### src/rtl/hicore_icb_err_slave_if.sv
// ICB command/response bundle for the default (error) slave; no latency, pure wiring.
// Backpressure: cmd_ready from slave, rsp_ready from master.
interface hicore_icb_err_slave_if #(
  parameter int AW = 32,
  parameter int DW = 32
);
  logic            icb_cmd_valid;
  logic            icb_cmd_ready;
  logic [AW-1:0]   icb_cmd_addr;
  logic            icb_cmd_read;
  logic [DW-1:0]   icb_cmd_wdata;
  logic [DW/8-1:0] icb_cmd_wmask;
  logic            icb_rsp_valid;
  logic            icb_rsp_ready;
  logic            icb_rsp_err;
  logic [DW-1:0]   icb_rsp_rdata;

  modport master (
    output icb_cmd_valid, icb_cmd_addr, icb_cmd_read, icb_cmd_wdata, icb_cmd_wmask, icb_rsp_ready,
    input  icb_cmd_ready, icb_rsp_valid, icb_rsp_err, icb_rsp_rdata
  );

  modport slave (
    input  icb_cmd_valid, icb_cmd_addr, icb_cmd_read, icb_cmd_wdata, icb_cmd_wmask, icb_rsp_ready,
    output icb_cmd_ready, icb_rsp_valid, icb_rsp_err, icb_rsp_rdata
  );
endinterface

### src/rtl/hicore_icb_err_slave.sv
// ICB default slave: answers every command in order after LAT cycles (min) with a fixed err/rdata policy.
// Up to DEPTH outstanding; cmd_ready drops only when full and the head is not popping this cycle.
module hicore_icb_err_slave #(
  parameter int            AW        = 32,
  parameter int            DW        = 32,
  parameter int            DEPTH     = 2,
  parameter int            LAT       = 1,
  parameter int            ERR_MODE  = 0,
  parameter logic [DW-1:0] RDATA_VAL = '0,
  parameter int            CW        = 16
) (
  input  logic                 clk,
  input  logic                 rst_n,
  hicore_icb_err_slave_if.slave icb,
  output logic [CW-1:0]        err_cnt,
  input  logic                 err_cnt_clr
);
  localparam int IW = (DEPTH > 1) ? $clog2(DEPTH) : 1;

  logic [IW:0]   wr_ptr_q, wr_ptr_d, rd_ptr_q, rd_ptr_d;
  logic          ent_err_q [DEPTH];
  logic          ent_err_d [DEPTH];
  logic          ent_rd_q  [DEPTH];
  logic          ent_rd_d  [DEPTH];
  logic [3:0]    ent_cnt_q [DEPTH];
  logic [3:0]    ent_cnt_d [DEPTH];
  logic [CW-1:0] err_cnt_q, err_cnt_d;

  logic [IW-1:0] wr_idx, rd_idx;
  logic          empty, full, push, pop, acc_err;
  logic          head_err, head_rd;
  logic [3:0]    head_cnt;
  logic          unused_ok;

  // Wrap is compare-and-reset so non-power-of-two depths never visit a dead slot.
  function automatic logic [IW:0] ptr_inc(input logic [IW:0] p);
    logic [IW:0] r;
    r = p;
    if (p[IW-1:0] == IW'(DEPTH - 1)) begin
      r[IW-1:0] = '0;
      r[IW]     = ~p[IW];
    end else begin
      r[IW-1:0] = p[IW-1:0] + 1'b1;
    end
    return r;
  endfunction

  assign wr_idx   = wr_ptr_q[IW-1:0];
  assign rd_idx   = rd_ptr_q[IW-1:0];
  assign empty    = (wr_ptr_q == rd_ptr_q);
  assign full     = (wr_idx == rd_idx) && (wr_ptr_q[IW] != rd_ptr_q[IW]);
  assign head_err = ent_err_q[rd_idx];
  assign head_rd  = ent_rd_q[rd_idx];
  assign head_cnt = ent_cnt_q[rd_idx];

  assign icb.icb_rsp_valid = !empty && (head_cnt == 4'd0);
  assign icb.icb_rsp_err   = icb.icb_rsp_valid && head_err;
  assign icb.icb_rsp_rdata = (icb.icb_rsp_valid && head_rd && !head_err) ? RDATA_VAL : '0;
  assign pop               = icb.icb_rsp_valid && icb.icb_rsp_ready;
  assign icb.icb_cmd_ready = !full || pop;
  assign push              = icb.icb_cmd_valid && icb.icb_cmd_ready;
  assign err_cnt           = err_cnt_q;

  assign unused_ok = ^{icb.icb_cmd_wdata, icb.icb_cmd_wmask, icb.icb_cmd_addr};

  always_comb begin
    acc_err = 1'b0;
    case (ERR_MODE)
      1:       acc_err = 1'b1;
      2:       acc_err = !icb.icb_cmd_read;
      3:       acc_err = (icb.icb_cmd_addr[1:0] != 2'b00);
      default: acc_err = 1'b0;
    endcase
  end

  always_comb begin
    wr_ptr_d  = wr_ptr_q;
    rd_ptr_d  = rd_ptr_q;
    err_cnt_d = err_cnt_q;
    // Free slots also count down; harmless since a push reloads the counter.
    for (int i = 0; i < DEPTH; i++) begin
      ent_err_d[i] = ent_err_q[i];
      ent_rd_d[i]  = ent_rd_q[i];
      ent_cnt_d[i] = (ent_cnt_q[i] != 4'd0) ? ent_cnt_q[i] - 4'd1 : 4'd0;
    end
    if (push) begin
      ent_err_d[wr_idx] = acc_err;
      ent_rd_d[wr_idx]  = icb.icb_cmd_read;
      ent_cnt_d[wr_idx] = 4'(LAT - 1);
      wr_ptr_d          = ptr_inc(wr_ptr_q);
    end
    if (pop) begin
      rd_ptr_d = ptr_inc(rd_ptr_q);
    end
    if (err_cnt_clr) begin
      err_cnt_d = '0;
    end else if (pop && head_err && (err_cnt_q != {CW{1'b1}})) begin
      err_cnt_d = err_cnt_q + 1'b1;
    end
  end

  always_ff @(posedge clk or negedge rst_n) begin
    if (!rst_n) begin
      wr_ptr_q  <= '0;
      rd_ptr_q  <= '0;
      err_cnt_q <= '0;
      for (int i = 0; i < DEPTH; i++) begin
        ent_err_q[i] <= 1'b0;
        ent_rd_q[i]  <= 1'b0;
        ent_cnt_q[i] <= 4'd0;
      end
    end else begin
      wr_ptr_q  <= wr_ptr_d;
      rd_ptr_q  <= rd_ptr_d;
      err_cnt_q <= err_cnt_d;
      for (int i = 0; i < DEPTH; i++) begin
        ent_err_q[i] <= ent_err_d[i];
        ent_rd_q[i]  <= ent_rd_d[i];
        ent_cnt_q[i] <= ent_cnt_d[i];
      end
    end
  end
endmodule

### src/flat_wrapper.sv
// flat-port wrapper written by rule: the top's interface ports become plain ports
module hicore_icb_err_slave_flat 
#(
  parameter int            AW        = 32,
  parameter int            DW        = 32,
  parameter int            DEPTH     = 2,
  parameter int            LAT       = 1,
  parameter int            ERR_MODE  = 0,
  parameter logic [DW-1:0] RDATA_VAL = '0,
  parameter int            CW        = 16
)
  (clk, rst_n, err_cnt, err_cnt_clr, icb_icb_cmd_valid, icb_icb_cmd_addr, icb_icb_cmd_read, icb_icb_cmd_wdata, icb_icb_cmd_wmask, icb_icb_rsp_ready, icb_icb_cmd_ready, icb_icb_rsp_valid, icb_icb_rsp_err, icb_icb_rsp_rdata);
  hicore_icb_err_slave_if #(.AW(AW), .DW(DW)) icb_i ();
  input  logic clk;
  input  logic rst_n;
  output logic [CW-1:0] err_cnt;
  input  logic err_cnt_clr;
  input wire logic [$bits(icb_i.icb_cmd_valid)-1:0] icb_icb_cmd_valid;
  input wire logic [$bits(icb_i.icb_cmd_addr)-1:0] icb_icb_cmd_addr;
  input wire logic [$bits(icb_i.icb_cmd_read)-1:0] icb_icb_cmd_read;
  input wire logic [$bits(icb_i.icb_cmd_wdata)-1:0] icb_icb_cmd_wdata;
  input wire logic [$bits(icb_i.icb_cmd_wmask)-1:0] icb_icb_cmd_wmask;
  input wire logic [$bits(icb_i.icb_rsp_ready)-1:0] icb_icb_rsp_ready;
  output wire logic [$bits(icb_i.icb_cmd_ready)-1:0] icb_icb_cmd_ready;
  output wire logic [$bits(icb_i.icb_rsp_valid)-1:0] icb_icb_rsp_valid;
  output wire logic [$bits(icb_i.icb_rsp_err)-1:0] icb_icb_rsp_err;
  output wire logic [$bits(icb_i.icb_rsp_rdata)-1:0] icb_icb_rsp_rdata;
  assign icb_i.icb_cmd_valid = icb_icb_cmd_valid;
  assign icb_i.icb_cmd_addr = icb_icb_cmd_addr;
  assign icb_i.icb_cmd_read = icb_icb_cmd_read;
  assign icb_i.icb_cmd_wdata = icb_icb_cmd_wdata;
  assign icb_i.icb_cmd_wmask = icb_icb_cmd_wmask;
  assign icb_i.icb_rsp_ready = icb_icb_rsp_ready;
  assign icb_icb_cmd_ready = icb_i.icb_cmd_ready;
  assign icb_icb_rsp_valid = icb_i.icb_rsp_valid;
  assign icb_icb_rsp_err = icb_i.icb_rsp_err;
  assign icb_icb_rsp_rdata = icb_i.icb_rsp_rdata;
  hicore_icb_err_slave #(.AW(AW), .DW(DW), .DEPTH(DEPTH), .LAT(LAT), .ERR_MODE(ERR_MODE), .RDATA_VAL(RDATA_VAL), .CW(CW)) u_core (.clk(clk), .rst_n(rst_n), .icb(icb_i), .err_cnt(err_cnt), .err_cnt_clr(err_cnt_clr));
endmodule
### config.mk
export PLATFORM = ihp-sg13g2
export DESIGN_NAME = hicore_icb_err_slave_flat
export DESIGN_NICKNAME = d
export VERILOG_FILES = /design/src/rtl/hicore_icb_err_slave_if.sv /design/src/rtl/hicore_icb_err_slave.sv /design/src/flat_wrapper.sv
export SDC_FILE = /design/constraint.sdc
export NUM_CORES = 1
export LEC_CHECK = 0
export BUFFER_PORTS_ARGS = -buffer_cell sg13g2_buf_2
export CAP_MARGIN = 10
export CORE_AREA = 35 35 120 123
export CTS_BUF_LIST = sg13g2_buf_2 sg13g2_buf_4 sg13g2_buf_8
export CTS_CLUSTER_DIAMETER = 50
export DETAILED_ROUTE_END_ITERATION = 8
export DIE_AREA = 0 0 155 158
export PLACE_DENSITY = 0.91
export SLEW_MARGIN = 20
export SYNTH_ARGS = -nofsm -noshare
export SYNTH_HDL_FRONTEND = slang
export SYNTH_SLANG_ARGS = --single-unit
### constraint.sdc
create_clock -name clk -period 1.8 [get_ports clk]
set_clock_uncertainty 0.1 [all_clocks]
set_input_delay 0.18 -clock clk [delete_from_list [all_inputs] [get_ports clk]]
set_output_delay 0.18 -clock clk [all_outputs]
set_load 0.05 [all_outputs]
==> results of run 1 <==
## kinds of logic (layout without fill, tap and decap cells)
family,Yosys count,count (layout)
simple gates,89,89
buf+inv,45,53
flops,30,30
compound gates,24,24
mux,12,12
xor+xnor,4,4
other cells,1,32
## registers in the layout, summed over array words and instances (netlist names)
name	flops
u_core.wr_ptr_q	2
u_core.ent_cnt_q	8
u_core.err_cnt	16
u_core.ent_err_q	2
u_core.rd_ptr_q	2
## stage by stage
| stage | total power, mW | util, % | area [µm²] |
|---|---|---|---|
| detailed placement | 1.34 | 47.8 | 3380 |
| finish | 1.68 | 49.8 | 3520 |
| floorplan | 1.28 | - | 3370 |
| CTS | 1.68 | 49.8 | 3520 |
| global route | 1.74 | 49.8 | 3520 |
| global placement | 1.34 | 47.8 | 3380 |
## layout by cell type, fill, tap and decap left out, types with 11 or more instances in the layout
cell type	instances
sg13g2_a21oi_1	14
sg13g2_buf_2	23
sg13g2_dfrbpq_1	30
sg13g2_inv_1	11
sg13g2_mux2_1	11
sg13g2_nand2_1	11
sg13g2_nor2_1	20
sg13g2_nor3_1	18
sg13g2_tielo	32
## per-layer routing
| layer | track usage (%) | vias to the layer above | share of wire (%) |
|---|---|---|---|
| Metal5 | 0 | - | 0.31 |
| Metal4 | 0 | 2 | 2.6 |
| Metal3 | 6.04 | 40 | 47 |
| Metal2 | 8.06 | 600 | 50 |
| Metal1 | - | 745 | - |
## worst reg2reg max path, stage delays in order (launching register included)
cell,delay (ps)
sg13g2_dfrbpq_1,230
sg13g2_or4_1,230
sg13g2_mux2_2,180
sg13g2_nor3_1,250
sg13g2_and4_1,250
sg13g2_mux2_1,170
## final cells by class
type                    count  area (µm²)  area share [%]
clock buffers               9         131            3.71
tie cells                  32         232            6.59
multi-input cells         129        1350            38.3
repair buffers             33         281            7.99
flip-flops and latches     30        1470            41.7
inverters                   9        49.0            1.39
clock inverters             2        10.9           0.309
## synthesized netlist by cell type (2+ instances only)
| master | number | area share, % |
|---|---|---|
| sg13g2_or4_1 | 3 | 1.4 |
| sg13g2_nor4_1 | 4 | 1.4 |
| sg13g2_mux2_1 | 11 | 6.4 |
| sg13g2_a21oi_1 | 14 | 4.0 |
| sg13g2_nand3b_1 | 2 | 0.81 |
| sg13g2_and3_1 | 2 | 0.81 |
| sg13g2_or3_1 | 3 | 1.2 |
| sg13g2_o21ai_1 | 8 | 2.3 |
| sg13g2_and4_1 | 3 | 1.4 |
| sg13g2_nor3_1 | 18 | 5.2 |
| sg13g2_nor2_1 | 20 | 4.6 |
| sg13g2_nor2b_1 | 10 | 2.9 |
| sg13g2_xor2_1 | 3 | 1.4 |
| sg13g2_inv_1 | 9 | 1.6 |
| sg13g2_nand4_1 | 7 | 2.4 |
| sg13g2_dfrbpq_1 | 30 | 47 |
| sg13g2_nand3_1 | 2 | 0.58 |
| sg13g2_nand2_1 | 11 | 2.5 |
| sg13g2_buf_1 | 35 | 8.1 |
## power by group through the flow
stage | logic, mW | clock network [mW] | registers (mW)
4_1_cts | 0.340 | 0.345 | 0.998
3_3_place_gp | 0.332 | 0 | 1.00
3_5_place_dp | 0.336 | 0 | 1.01
6_report | 0.343 | 0.335 | 0.998
5_1_grt | 0.373 | 0.368 | 1.00
2_1_floorplan | 0.282 | 0 | 1.00
## how the worst max path moves through the flow
| stage | startpoint | end | slack [ps] |
|---|---|---|---|
| 6_report | u_core.ent_cnt_q[1] | u_core.err_cnt[12] | 270 |
| 5_1_grt | u_core.ent_cnt_q[1] | u_core.err_cnt[12] | 180 |
| 4_1_cts | u_core.ent_cnt_q[1] | u_core.err_cnt[12] | 260 |
| 3_5_place_dp | u_core.ent_cnt_q[1] | u_core.err_cnt[12] | 270 |
| 3_3_place_gp | u_core.ent_cnt_q[1] | u_core.err_cnt[12] | 340 |
| 2_1_floorplan | u_core.ent_cnt_q[1] | icb_icb_rsp_err | 270 |
==> report_table.html, run 1 <==
<table>
<tr><th>Metric</th><th>Value</th></tr>
<tr><th colspan="2">Yosys</th></tr>
<tr><td>Multiplexer fraction of the synthesized cell area</td><td>6.99%</td></tr>
<tr><td>Primary FF master, synth</td><td>sg13g2_dfrbpq_1</td></tr>
<tr><td>Synthesized-area fraction occupied by ao, oa, aoi and oai cells</td><td>7.22%</td></tr>
<tr><td>Number of synthesis warnings</td><td>1</td></tr>
<tr><td>Area of the mapped netlist</td><td>approximately 3100 µm²</td></tr>
<tr><td>Post-synthesis simple-gate area fraction</td><td>26.8%</td></tr>
<tr><td>Post-Syn Area per Cell</td><td>15.3 µm²</td></tr>
<tr><td>Combinational family with the most area after synthesis</td><td>simple AND/OR/NAND/NOR gates</td></tr>
<tr><td>Number of instances in the synthesized netlist</td><td>about 210</td></tr>
<tr><td>Sequential-to-total area share from yosys stat</td><td>46.8%</td></tr>
<tr><td>Post-synthesis xor/xnor area fraction</td><td>1.85%</td></tr>
<tr><td>Unique masters post-synth</td><td>29</td></tr>
<tr><td>Seq cells post-synth</td><td>30</td></tr>
<tr><th colspan="2">Die</th></tr>
<tr><td>Number of placement rows</td><td>22</td></tr>
<tr><td>IO Count</td><td>125</td></tr>
<tr><td>Width of the chip</td><td>155 µm</td></tr>
<tr><td>Number of tap instances</td><td>0</td></tr>
<tr><td>Vertical die dimension</td><td>158 µm</td></tr>
<tr><td>Core area</td><td>7070 µm²</td></tr>
<tr><td>Effective utilization at floorplan</td><td>44.5%</td></tr>
<tr><td>DIE AREA</td><td>about 24000 µm²</td></tr>
<tr><th colspan="2">Route</th></tr>
<tr><td>Routed via count</td><td>1387</td></tr>
<tr><td>Sum of Metal3 wire segment lengths after detailed routing</td><td>3.01 mm</td></tr>
<tr><td>Pre-antenna DRT Iters</td><td>4</td></tr>
<tr><td>Wire length reported by the detailed router</td><td>6.39 mm</td></tr>
<tr><td>Metal2 Routed Length</td><td>3.19 mm</td></tr>
<tr><td>Number of nets with antenna violations after routing</td><td>0</td></tr>
<tr><td>Wire per inst</td><td>26.2 µm</td></tr>
<tr><td>DRC</td><td>0</td></tr>
<tr><td>DRC violation total after the first TritonRoute iteration</td><td>85</td></tr>
<tr><td>Metal4 routed wirelength</td><td>168 µm</td></tr>
<tr><td>Number of vias per cell</td><td>roughly 5.7</td></tr>
<tr><th colspan="2">Worst hold path</th></tr>
<tr><td>Hold Crit Class</td><td>in -&gt; async</td></tr>
<tr><th colspan="2">Setup path</th></tr>
<tr><td>Top cell family by delay on the critical path</td><td>simple AND/OR/NAND/NOR gates</td></tr>
<tr><td>Minimum setup slack among reg-to-reg paths</td><td>270 ps</td></tr>
<tr><td>Kind of critical path</td><td>reg -&gt; reg</td></tr>
<tr><td>Total number of cells along the worst setup path</td><td>5</td></tr>
<tr><td>Worst Path Arrival</td><td>between 1500 and 2000 ps</td></tr>
<tr><td>Critical path launch point type</td><td>flip-flop</td></tr>
<tr><td>Worst Path Max Fanout</td><td>7</td></tr>
<tr><td>Series of cell instances along the critical path</td><td>or4_1 -&gt; mux2_2 -&gt; nor3_1 -&gt; and4_1 -&gt; mux2_1</td></tr>
<tr><td>Sort of element at the end of the critical path</td><td>flip-flop</td></tr>
<tr><td>FF-to-FF Start</td><td>u_core.ent_cnt_q[1]</td></tr>
<tr><td>Number of buffer and inverter stages on the critical path</td><td>0</td></tr>
<tr><td>Data required time at the worst endpoint</td><td>between 1500 and 2000 ps</td></tr>
<tr><td>Delay of the slowest critical-path stage</td><td>250 ps</td></tr>
<tr><td>Critical Path Slowest Stage Cell</td><td>sg13g2_nor3_1</td></tr>
<tr><td>Worst r2r path cells</td><td>5</td></tr>
<tr><td>Worst flop-to-flop path endpoint</td><td>u_core.err_cnt[12]</td></tr>
<tr><th colspan="2">GRT</th></tr>
<tr><td>GR Overflow Total</td><td>0</td></tr>
<tr><td>Vias in the first global route</td><td>between 1000 and 1500</td></tr>
<tr><td>Wire length of the first global-routing pass</td><td>9.14 mm</td></tr>
<tr><td>Pin count of the biggest net entering global routing</td><td>9</td></tr>
<tr><td>Global-route usage over all layers</td><td>3.47%</td></tr>
<tr><td>Antenna violations before repair</td><td>0</td></tr>
<tr><th colspan="2">STA</th></tr>
<tr><td>Post-route setup TNS</td><td>0 ps</td></tr>
<tr><td>Final Setup Violations</td><td>0</td></tr>
<tr><td>Worst Max-Slew Pin Slew</td><td>307 ps</td></tr>
<tr><td>Max Clk Rate</td><td>around 650 MHz</td></tr>
<tr><td>Post-layout minimum cycle time</td><td>1530 ps</td></tr>
<tr><td>Part of the cycle the worst path needs</td><td>~85%</td></tr>
<tr><td>Final worst-path setup slack</td><td>268 ps</td></tr>
<tr><td>Final number of hold-violating endpoints</td><td>0</td></tr>
<tr><td>Total count of max-transition violations in the final report</td><td>0</td></tr>
<tr><td>Unrepaired setup endpoints after global routing</td><td>false</td></tr>
<tr><td>Worst-case headroom to the max-slew limit</td><td>87.8%</td></tr>
<tr><td>Hold_ws</td><td>36.2 ps</td></tr>
<tr><td>Number of max-fanout violations in the final report</td><td>0</td></tr>
<tr><th colspan="2">CTS</th></tr>
<tr><td>Hold buffer count at cts</td><td>0</td></tr>
<tr><td>Count of clock tree sinks</td><td>30</td></tr>
<tr><td>Worst-skew pair later-pin latency</td><td>approximately 210 ps</td></tr>
<tr><td>Post-CTS setup-driven buffer insertion count</td><td>0</td></tr>
<tr><td>Clock H-tree levels</td><td>3</td></tr>
<tr><td>Clk slew on worst S/H paths</td><td>40 ps</td></tr>
<tr><td>Post_cts resized</td><td>0</td></tr>
<tr><td>Clock buffer depth</td><td>2</td></tr>
<tr><td>Root Buffer</td><td>sg13g2_buf_4</td></tr>
<tr><td>TritonCTS clock tree</td><td>done</td></tr>
<tr><td>Number of CTS-inserted buffers</td><td>9</td></tr>
<tr><th colspan="2">Placed design</th></tr>
<tr><td>Total half-perimeter wirelength after legalization and detailed placement</td><td>5.27 mm</td></tr>
<tr><td>Final GP Congestion</td><td>0.520</td></tr>
<tr><td>Pre-CTS setup slack</td><td>274 ps</td></tr>
<tr><td>IO buf count</td><td>23</td></tr>
<tr><td>Count of placed standard cells including taps</td><td>233</td></tr>
<tr><th colspan="2">Power</th></tr>
<tr><td>Total net switching power</td><td>434 µW</td></tr>
<tr><td>Internal power</td><td>1.24 mW</td></tr>
<tr><td>Switching Share</td><td>25.9%</td></tr>
<tr><td>Peak supply drop</td><td>1770 µV</td></tr>
<tr><td>Combinational Power Share</td><td>between 20% and 30%</td></tr>
<tr><td>Leakage dissipation</td><td>236 nW</td></tr>
<tr><td>Share of total power in sequential cells</td><td>59.5%</td></tr>
<tr><td>PD cells</td><td>around 480 nW/µm²</td></tr>
<tr><td>Power share of the clock group</td><td>20.0%</td></tr>
<tr><th colspan="2">Finish</th></tr>
<tr><td>Number of diodes added for antenna fixing</td><td>0</td></tr>
<tr><td>Nets</td><td>318</td></tr>
<tr><td>Area added between synthesis and finish</td><td>12.1%</td></tr>
<tr><td>Share of post-route cells with drive strength above 1</td><td>14.8%</td></tr>
<tr><td>Final non-filler cell total</td><td>244</td></tr>
<tr><td>Number of filler cells placed in the layout</td><td>a little over 400</td></tr>
<tr><th colspan="2">Outcome</th></tr>
<tr><td>Run status</td><td>finished clean</td></tr>
<tr><th colspan="2">Run</th></tr>
<tr><td>Count of maximum capacitance violations</td><td>0</td></tr>
</table>
No activity file was read; power rests on OpenSTA's default activity.
==> inputs of run 2 (changes only) <==
SLEW_MARGIN = default   (was 20)
clock period = 1.6 ns   (was 1.8 ns; I/O delays follow)
==> report_table.html, run 2 (synthesized netlist as in run 1, its figures left out) <==
<table>
<tr><th>Metric</th><th>Value</th></tr>
<tr><th colspan="2">Placed design</th></tr>
<tr><td>IO buf count</td><td>23</td></tr>
<tr><td>Final GP Congestion</td><td>a little over 0.5</td></tr>
<tr><td>Total half-perimeter wirelength after legalization and detailed placement</td><td>5.33 mm</td></tr>
<tr><th colspan="2">Finish</th></tr>
<tr><td>Number of diodes added for antenna fixing</td><td>0</td></tr>
<tr><td>Number of filler cells placed in the layout</td><td>421</td></tr>
<tr><td>Most common cell after layout, fill and taps aside</td><td>sg13g2_tielo</td></tr>
<tr><td>Share of the core filled with cells</td><td>around half</td></tr>
<tr><td>Leading cell types in the layout, fill and taps excluded</td><td>sg13g2_tielo, sg13g2_dfrbpq_1, sg13g2_buf_2</td></tr>
<tr><td>Nets</td><td>approximately 320</td></tr>
<tr><td>Area added between synthesis and finish</td><td>13.5%</td></tr>
<tr><td>Max reg flops</td><td>16</td></tr>
<tr><td>Share of post-route cells with drive strength above 1</td><td>between 10% and 20%</td></tr>
<tr><th colspan="2">GRT</th></tr>
<tr><td>Antenna violations before repair</td><td>0</td></tr>
<tr><td>Global-route usage over all layers</td><td>3.59%</td></tr>
<tr><td>GR Overflow Total</td><td>0</td></tr>
<tr><td>Wire length of the first global-routing pass</td><td>approximately 9.6 mm</td></tr>
<tr><td>Vias in the first global route</td><td>1443</td></tr>
<tr><td>Pin count of the biggest net entering global routing</td><td>9</td></tr>
<tr><th colspan="2">STA</th></tr>
<tr><td>Final number of hold-violating endpoints</td><td>0</td></tr>
<tr><td>Final Setup Violations</td><td>0</td></tr>
<tr><td>Max Clk Rate</td><td>670 MHz</td></tr>
<tr><td>Total count of max-transition violations in the final report</td><td>0</td></tr>
<tr><td>Unrepaired setup endpoints after global routing</td><td>false</td></tr>
<tr><td>Post-route setup TNS</td><td>0 ps</td></tr>
<tr><td>Worst Max-Slew Pin Slew</td><td>about 310 ps</td></tr>
<tr><td>Number of max-fanout violations in the final report</td><td>0</td></tr>
<tr><td>Part of the cycle the worst path needs</td><td>93.3%</td></tr>
<tr><td>Worst-case headroom to the max-slew limit</td><td>slightly below 90%</td></tr>
<tr><td>Post-layout minimum cycle time</td><td>1490 ps</td></tr>
<tr><th colspan="2">Route</th></tr>
<tr><td>Number of nets with antenna violations after routing</td><td>0</td></tr>
<tr><td>Routed via count</td><td>1398</td></tr>
<tr><td>Number of vias per cell</td><td>around 5.6</td></tr>
<tr><td>Pre-antenna DRT Iters</td><td>4</td></tr>
<tr><td>Wire length reported by the detailed router</td><td>6.42 mm</td></tr>
<tr><td>DRC</td><td>0</td></tr>
<tr><td>Wire per inst</td><td>roughly 26 µm</td></tr>
<tr><td>DRC violation total after the first TritonRoute iteration</td><td>66</td></tr>
<tr><th colspan="2">CTS</th></tr>
<tr><td>Root Buffer</td><td>sg13g2_buf_4</td></tr>
<tr><td>Number of CTS-inserted buffers</td><td>9</td></tr>
<tr><td>Clk slew on worst S/H paths</td><td>30 ps</td></tr>
<tr><td>Clock H-tree levels</td><td>3</td></tr>
<tr><td>Worst-skew pair later-pin latency</td><td>roughly 220 ps</td></tr>
<tr><td>Count of clock tree sinks</td><td>30</td></tr>
<tr><td>Clock buffer depth</td><td>2</td></tr>
<tr><td>Post-CTS setup-driven buffer insertion count</td><td>0</td></tr>
<tr><td>TritonCTS clock tree</td><td>done</td></tr>
<tr><th colspan="2">Die</th></tr>
<tr><td>IO Count</td><td>125</td></tr>
<tr><td>DIE AREA</td><td>24500 µm²</td></tr>
<tr><td>Vertical die dimension</td><td>158 µm</td></tr>
<tr><td>Number of placement rows</td><td>22</td></tr>
<tr><td>Width of the chip</td><td>between 150 and 200 µm</td></tr>
<tr><td>Number of tap instances</td><td>0</td></tr>
<tr><td>Effective utilization at floorplan</td><td>44.5%</td></tr>
<tr><td>Core area</td><td>7070 µm²</td></tr>
<tr><th colspan="2">Worst hold path</th></tr>
<tr><td>Hold Crit Class</td><td>in -&gt; async</td></tr>
<tr><th colspan="2">Setup path</th></tr>
<tr><td>Kind of critical path</td><td>reg -&gt; out</td></tr>
<tr><td>Worst Path Max Fanout</td><td>7</td></tr>
<tr><td>Critical path launch point type</td><td>flip-flop</td></tr>
<tr><td>Data required time at the worst endpoint</td><td>1340 ps</td></tr>
<tr><td>Worst Path Arrival</td><td>1230 ps</td></tr>
<tr><td>Sort of element at the end of the critical path</td><td>output pin</td></tr>
<tr><th colspan="2">Power</th></tr>
<tr><td>PD cells</td><td>around 530 nW/µm²</td></tr>
<tr><td>Peak supply drop</td><td>1880 µV</td></tr>
<tr><td>Leakage dissipation</td><td>232 nW</td></tr>
<tr><th colspan="2">Run</th></tr>
<tr><td>Count of maximum capacitance violations</td><td>0</td></tr>
<tr><th colspan="2">Outcome</th></tr>
<tr><td>Run status</td><td>finished clean</td></tr>
</table>
run 2: final timing paths:
kind | from | slack, ps | cells after the start | to
min | rst_n | 50 | 1 | u_core.ent_cnt_q[2]
min reg2reg | u_core.ent_err_q[1] | 180 | 1 | u_core.ent_err_q[1]
max reg2reg | u_core.ent_cnt_q[1] | 120 | 5 | u_core.err_cnt[6]
max in group asynchronous | rst_n | 1070 | 2 | u_core.err_cnt[2]
max | u_core.ent_cnt_q[1] | 110 | 5 | icb_icb_rsp_err
min in group clk | icb_icb_cmd_valid | 110 | 4 | u_core.wr_ptr_q[0]
run 2: timing repair:
action | 4_1_cts | 5_1_grt
endpoints found under the hold margin | 1 | 0
gates resized for setup | 0 | 0
hold buffers | 1 | 0
run 2: metal layers:
metal,GRT usage [%],wire [µm],vias up
Metal3,6.31,3080,9
Metal1,-,-,760
Metal2,8.28,3310,629
Metal5,0,0,-
Metal4,0,30,0
run 2: area by class of cell:
cell class	instances	area, µm²	area share (%)
inverter	9	49.0	1.37
timing repair buffer	38	327	9.16
clock inverter	2	10.9	0.305
tie	32	232	6.51
clock buffer	9	131	3.66
multi-input combinational	129	1350	37.8
sequential	30	1470	41.2
run 2: report_power, final:
group          switching, mW  total [mW]  internal, mW
Clock                  0.162       0.370         0.208
Combinational          0.288       0.399         0.111
Sequential            0.0372        1.12          1.09
run 2: worst max-delay path, cell delays in order, from the launching register on:
cell	delay [ps]
sg13g2_dfrbpq_1	230
sg13g2_or4_1	230
sg13g2_mux2_2	180
sg13g2_nor2_1	120
sg13g2_and2_1	110
sg13g2_buf_2	140
run 2: through the flow:
step | power (mW) | area (µm²) | cells | hold WS [ps] | setup slack, ps
5_1_grt | 1.97 | 3570 | 249 | 38.1 | 30.9
3_3_place_gp | 1.51 | 3410 | 237 | 167 | 141
2_1_floorplan | 1.44 | 3370 | 236 | 156 | 89.8
4_1_cts | 1.90 | 3570 | 249 | 49.5 | 92.0
6_report | 1.89 | 3570 | 249 | 54.4 | 108
3_5_place_dp | 1.52 | 3410 | 237 | 171 | 127
==> inputs of run 3 (changes only) <==
ABC_CLOCK_PERIOD_IN_PS = 1600   (was default)
CORE_AREA = 35 35 105 142   (was 35 35 120 123)
DIE_AREA = 0 0 140 177   (was 0 0 155 158)
PLACE_DENSITY = 0.9   (was 0.91)
==> report_table.html, run 3 (synthesized netlist as in run 1, its figures left out) <==
<table>
<tr><th>Metric</th><th>Value</th></tr>
<tr><th colspan="2">Outcome</th></tr>
<tr><td>Run status</td><td>finished clean</td></tr>
<tr><th colspan="2">Setup path</th></tr>
<tr><td>Critical path launch point type</td><td>flip-flop</td></tr>
<tr><td>Critical Path Slowest Stage Cell</td><td>sg13g2_or3_1</td></tr>
<tr><td>Minimum setup slack among reg-to-reg paths</td><td>100 ps</td></tr>
<tr><td>Top cell family by delay on the critical path</td><td>simple AND/OR/NAND/NOR gates</td></tr>
<tr><td>Beginning of the critical path</td><td>u_core.ent_cnt_q[2]</td></tr>
<tr><td>Sort of element at the end of the critical path</td><td>flip-flop</td></tr>
<tr><td>Data required time at the worst endpoint</td><td>1600 ps</td></tr>
<tr><td>Series of cell instances along the critical path</td><td>or4_1 -&gt; mux2_2 -&gt; or3_1 -&gt; nor4_1 -&gt; mux2_1</td></tr>
<tr><td>Worst Path Arrival</td><td>approximately 1500 ps</td></tr>
<tr><td>Worst flop-to-flop path endpoint</td><td>u_core.err_cnt[6]</td></tr>
<tr><td>Delay of the slowest critical-path stage</td><td>240 ps</td></tr>
<tr><td>FF-to-FF Start</td><td>u_core.ent_cnt_q[2]</td></tr>
<tr><td>Worst r2r path cells</td><td>5</td></tr>
<tr><td>Number of buffer and inverter stages on the critical path</td><td>0</td></tr>
<tr><td>Kind of critical path</td><td>reg -&gt; reg</td></tr>
<tr><td>Worst Path Max Fanout</td><td>7</td></tr>
<tr><th colspan="2">Die</th></tr>
<tr><td>Effective utilization at floorplan</td><td>44.2%</td></tr>
<tr><td>Number of tap instances</td><td>0</td></tr>
<tr><td>IO Count</td><td>125</td></tr>
<tr><td>DIE AREA</td><td>roughly 25000 µm²</td></tr>
<tr><td>Width of the chip</td><td>140 µm</td></tr>
<tr><td>Vertical die dimension</td><td>~180 µm</td></tr>
<tr><td>Number of placement rows</td><td>27</td></tr>
<tr><td>Core area</td><td>7100 µm²</td></tr>
<tr><th colspan="2">Finish</th></tr>
<tr><td>Multi-input gate area</td><td>1350 µm²</td></tr>
<tr><td>Area added between synthesis and finish</td><td>13.3%</td></tr>
<tr><td>Final non-filler cell total</td><td>249</td></tr>
<tr><td>Share of the core filled with cells</td><td>50.1%</td></tr>
<tr><td>Number of filler cells placed in the layout</td><td>422</td></tr>
<tr><td>Nets</td><td>323</td></tr>
<tr><td>Number of diodes added for antenna fixing</td><td>0</td></tr>
<tr><td>Max reg flops</td><td>16</td></tr>
<tr><td>Share of post-route cells with drive strength above 1</td><td>14.9%</td></tr>
<tr><td>Most common cell after layout, fill and taps aside</td><td>sg13g2_tielo</td></tr>
<tr><td>Design area</td><td>3560 µm²</td></tr>
<tr><td>Area occupied by registers</td><td>1470 µm²</td></tr>
<tr><td>Leading cell types in the layout, fill and taps excluded</td><td>sg13g2_tielo, sg13g2_dfrbpq_1, sg13g2_buf_2</td></tr>
<tr><th colspan="2">Placed design</th></tr>
<tr><td>Count of placed standard cells including taps</td><td>238</td></tr>
<tr><td>Placed Area</td><td>3420 µm²</td></tr>
<tr><td>IO buf count</td><td>23</td></tr>
<tr><td>Pre-CTS setup slack</td><td>104 ps</td></tr>
<tr><td>Total half-perimeter wirelength after legalization and detailed placement</td><td>5.39 mm</td></tr>
<tr><td>Final GP Congestion</td><td>0.548</td></tr>
<tr><th colspan="2">Route</th></tr>
<tr><td>Number of nets with antenna violations after routing</td><td>0</td></tr>
<tr><td>Routed via count</td><td>~1400</td></tr>
<tr><td>Pre-antenna DRT Iters</td><td>4</td></tr>
<tr><td>DRC violation total after the first TritonRoute iteration</td><td>44</td></tr>
<tr><td>Wire per inst</td><td>about 26 µm</td></tr>
<tr><td>Wire length reported by the detailed router</td><td>6.56 mm</td></tr>
<tr><td>DRC</td><td>0</td></tr>
<tr><td>Number of vias per cell</td><td>5.54</td></tr>
<tr><th colspan="2">CTS</th></tr>
<tr><td>TritonCTS clock tree</td><td>done</td></tr>
<tr><td>Clk slew on worst S/H paths</td><td>40 ps</td></tr>
<tr><td>Post-CTS setup-driven buffer insertion count</td><td>0</td></tr>
<tr><td>Hold buffer count at cts</td><td>0</td></tr>
<tr><td>Clock H-tree levels</td><td>3</td></tr>
<tr><td>Count of clock tree sinks</td><td>30</td></tr>
<tr><td>Root Buffer</td><td>sg13g2_buf_4</td></tr>
<tr><td>Clock buffer depth</td><td>2</td></tr>
<tr><td>Worst-skew pair later-pin latency</td><td>210 ps</td></tr>
<tr><td>Post_cts resized</td><td>0</td></tr>
<tr><td>Number of CTS-inserted buffers</td><td>9</td></tr>
<tr><th colspan="2">STA</th></tr>
<tr><td>Worst-case headroom to the max-slew limit</td><td>86.4%</td></tr>
<tr><td>Part of the cycle the worst path needs</td><td>94.0%</td></tr>
<tr><td>Number of max-fanout violations in the final report</td><td>0</td></tr>
<tr><td>Total count of max-transition violations in the final report</td><td>0</td></tr>
<tr><td>Final Setup Violations</td><td>0</td></tr>
<tr><td>Final number of hold-violating endpoints</td><td>0</td></tr>
<tr><td>Unrepaired setup endpoints after global routing</td><td>false</td></tr>
<tr><td>Hold_ws</td><td>99.1 ps</td></tr>
<tr><td>Post-layout minimum cycle time</td><td>around 1500 ps</td></tr>
<tr><td>Worst Max-Slew Pin Slew</td><td>341 ps</td></tr>
<tr><td>Post-route setup TNS</td><td>0 ps</td></tr>
<tr><td>Max Clk Rate</td><td>665 MHz</td></tr>
<tr><td>Final worst-path setup slack</td><td>96.7 ps</td></tr>
<tr><th colspan="2">Power</th></tr>
<tr><td>Peak supply drop</td><td>4130 µV</td></tr>
<tr><td>Leakage dissipation</td><td>234 nW</td></tr>
<tr><td>Power after layout</td><td>1.89 mW</td></tr>
<tr><td>PD cells</td><td>531 nW/µm²</td></tr>
<tr><th colspan="2">GRT</th></tr>
<tr><td>GR Overflow Total</td><td>0</td></tr>
<tr><td>Global-route usage over all layers</td><td>between 3 and 4%</td></tr>
<tr><td>Pin count of the biggest net entering global routing</td><td>9</td></tr>
<tr><td>Vias in the first global route</td><td>about 1400</td></tr>
<tr><td>Wire length of the first global-routing pass</td><td>9.57 mm</td></tr>
<tr><td>Antenna violations before repair</td><td>0</td></tr>
<tr><th colspan="2">Run</th></tr>
<tr><td>Count of maximum capacitance violations</td><td>0</td></tr>
<tr><th colspan="2">Worst hold path</th></tr>
<tr><td>Hold Crit Class</td><td>in -&gt; async</td></tr>
</table>
-- run 3: cell types whose count changed in the layout (fill, tap and decap cells not counted), sizes merged --
cell | before | now
buf | 46 | 47
dlygate4sd3 | 1 | 0
-- run 3: final cells by class --
| class | count | share of cell area (%) |
|---|---|---|
| clock buffers | 9 | 3.67 |
| clock inverters | 2 | 0.306 |
| inverters | 9 | 1.38 |
| multi-input cells | 129 | 37.9 |
| flip-flops and latches | 30 | 41.3 |
| tie cells | 32 | 6.52 |
| repair buffers | 38 | 8.97 |
-- run 3: per-layer routing --
layer	routed length (µm)	part of all wire [%]	global-route usage, %	vias to the layer above
Metal1	-	-	-	763
Metal2	3280	50	8.48	585
Metal3	3060	47	6.26	31
Metal4	221	3.4	0	0
Metal5	0	0	0	-
-- run 3: worst max-delay path by stage --
stage | cells after the start | to | slack [ps]
detailed placement | 5 | u_core.err_cnt[6] | 100
global placement | 5 | u_core.err_cnt[6] | 120
CTS | 5 | u_core.err_cnt[6] | 80
finish | 5 | u_core.err_cnt[6] | 100
floorplan | 4 | icb_icb_rsp_err | 90
global route | 5 | u_core.err_cnt[6] | 20
-- run 3: power breakdown --
part | switching (mW) | internal (mW) | total [mW]
sequential | 0.0363 | 1.09 | 1.12
clock | 0.167 | 0.209 | 0.376
combinational | 0.282 | 0.110 | 0.392
total | 0.485 | 1.41 | 1.89
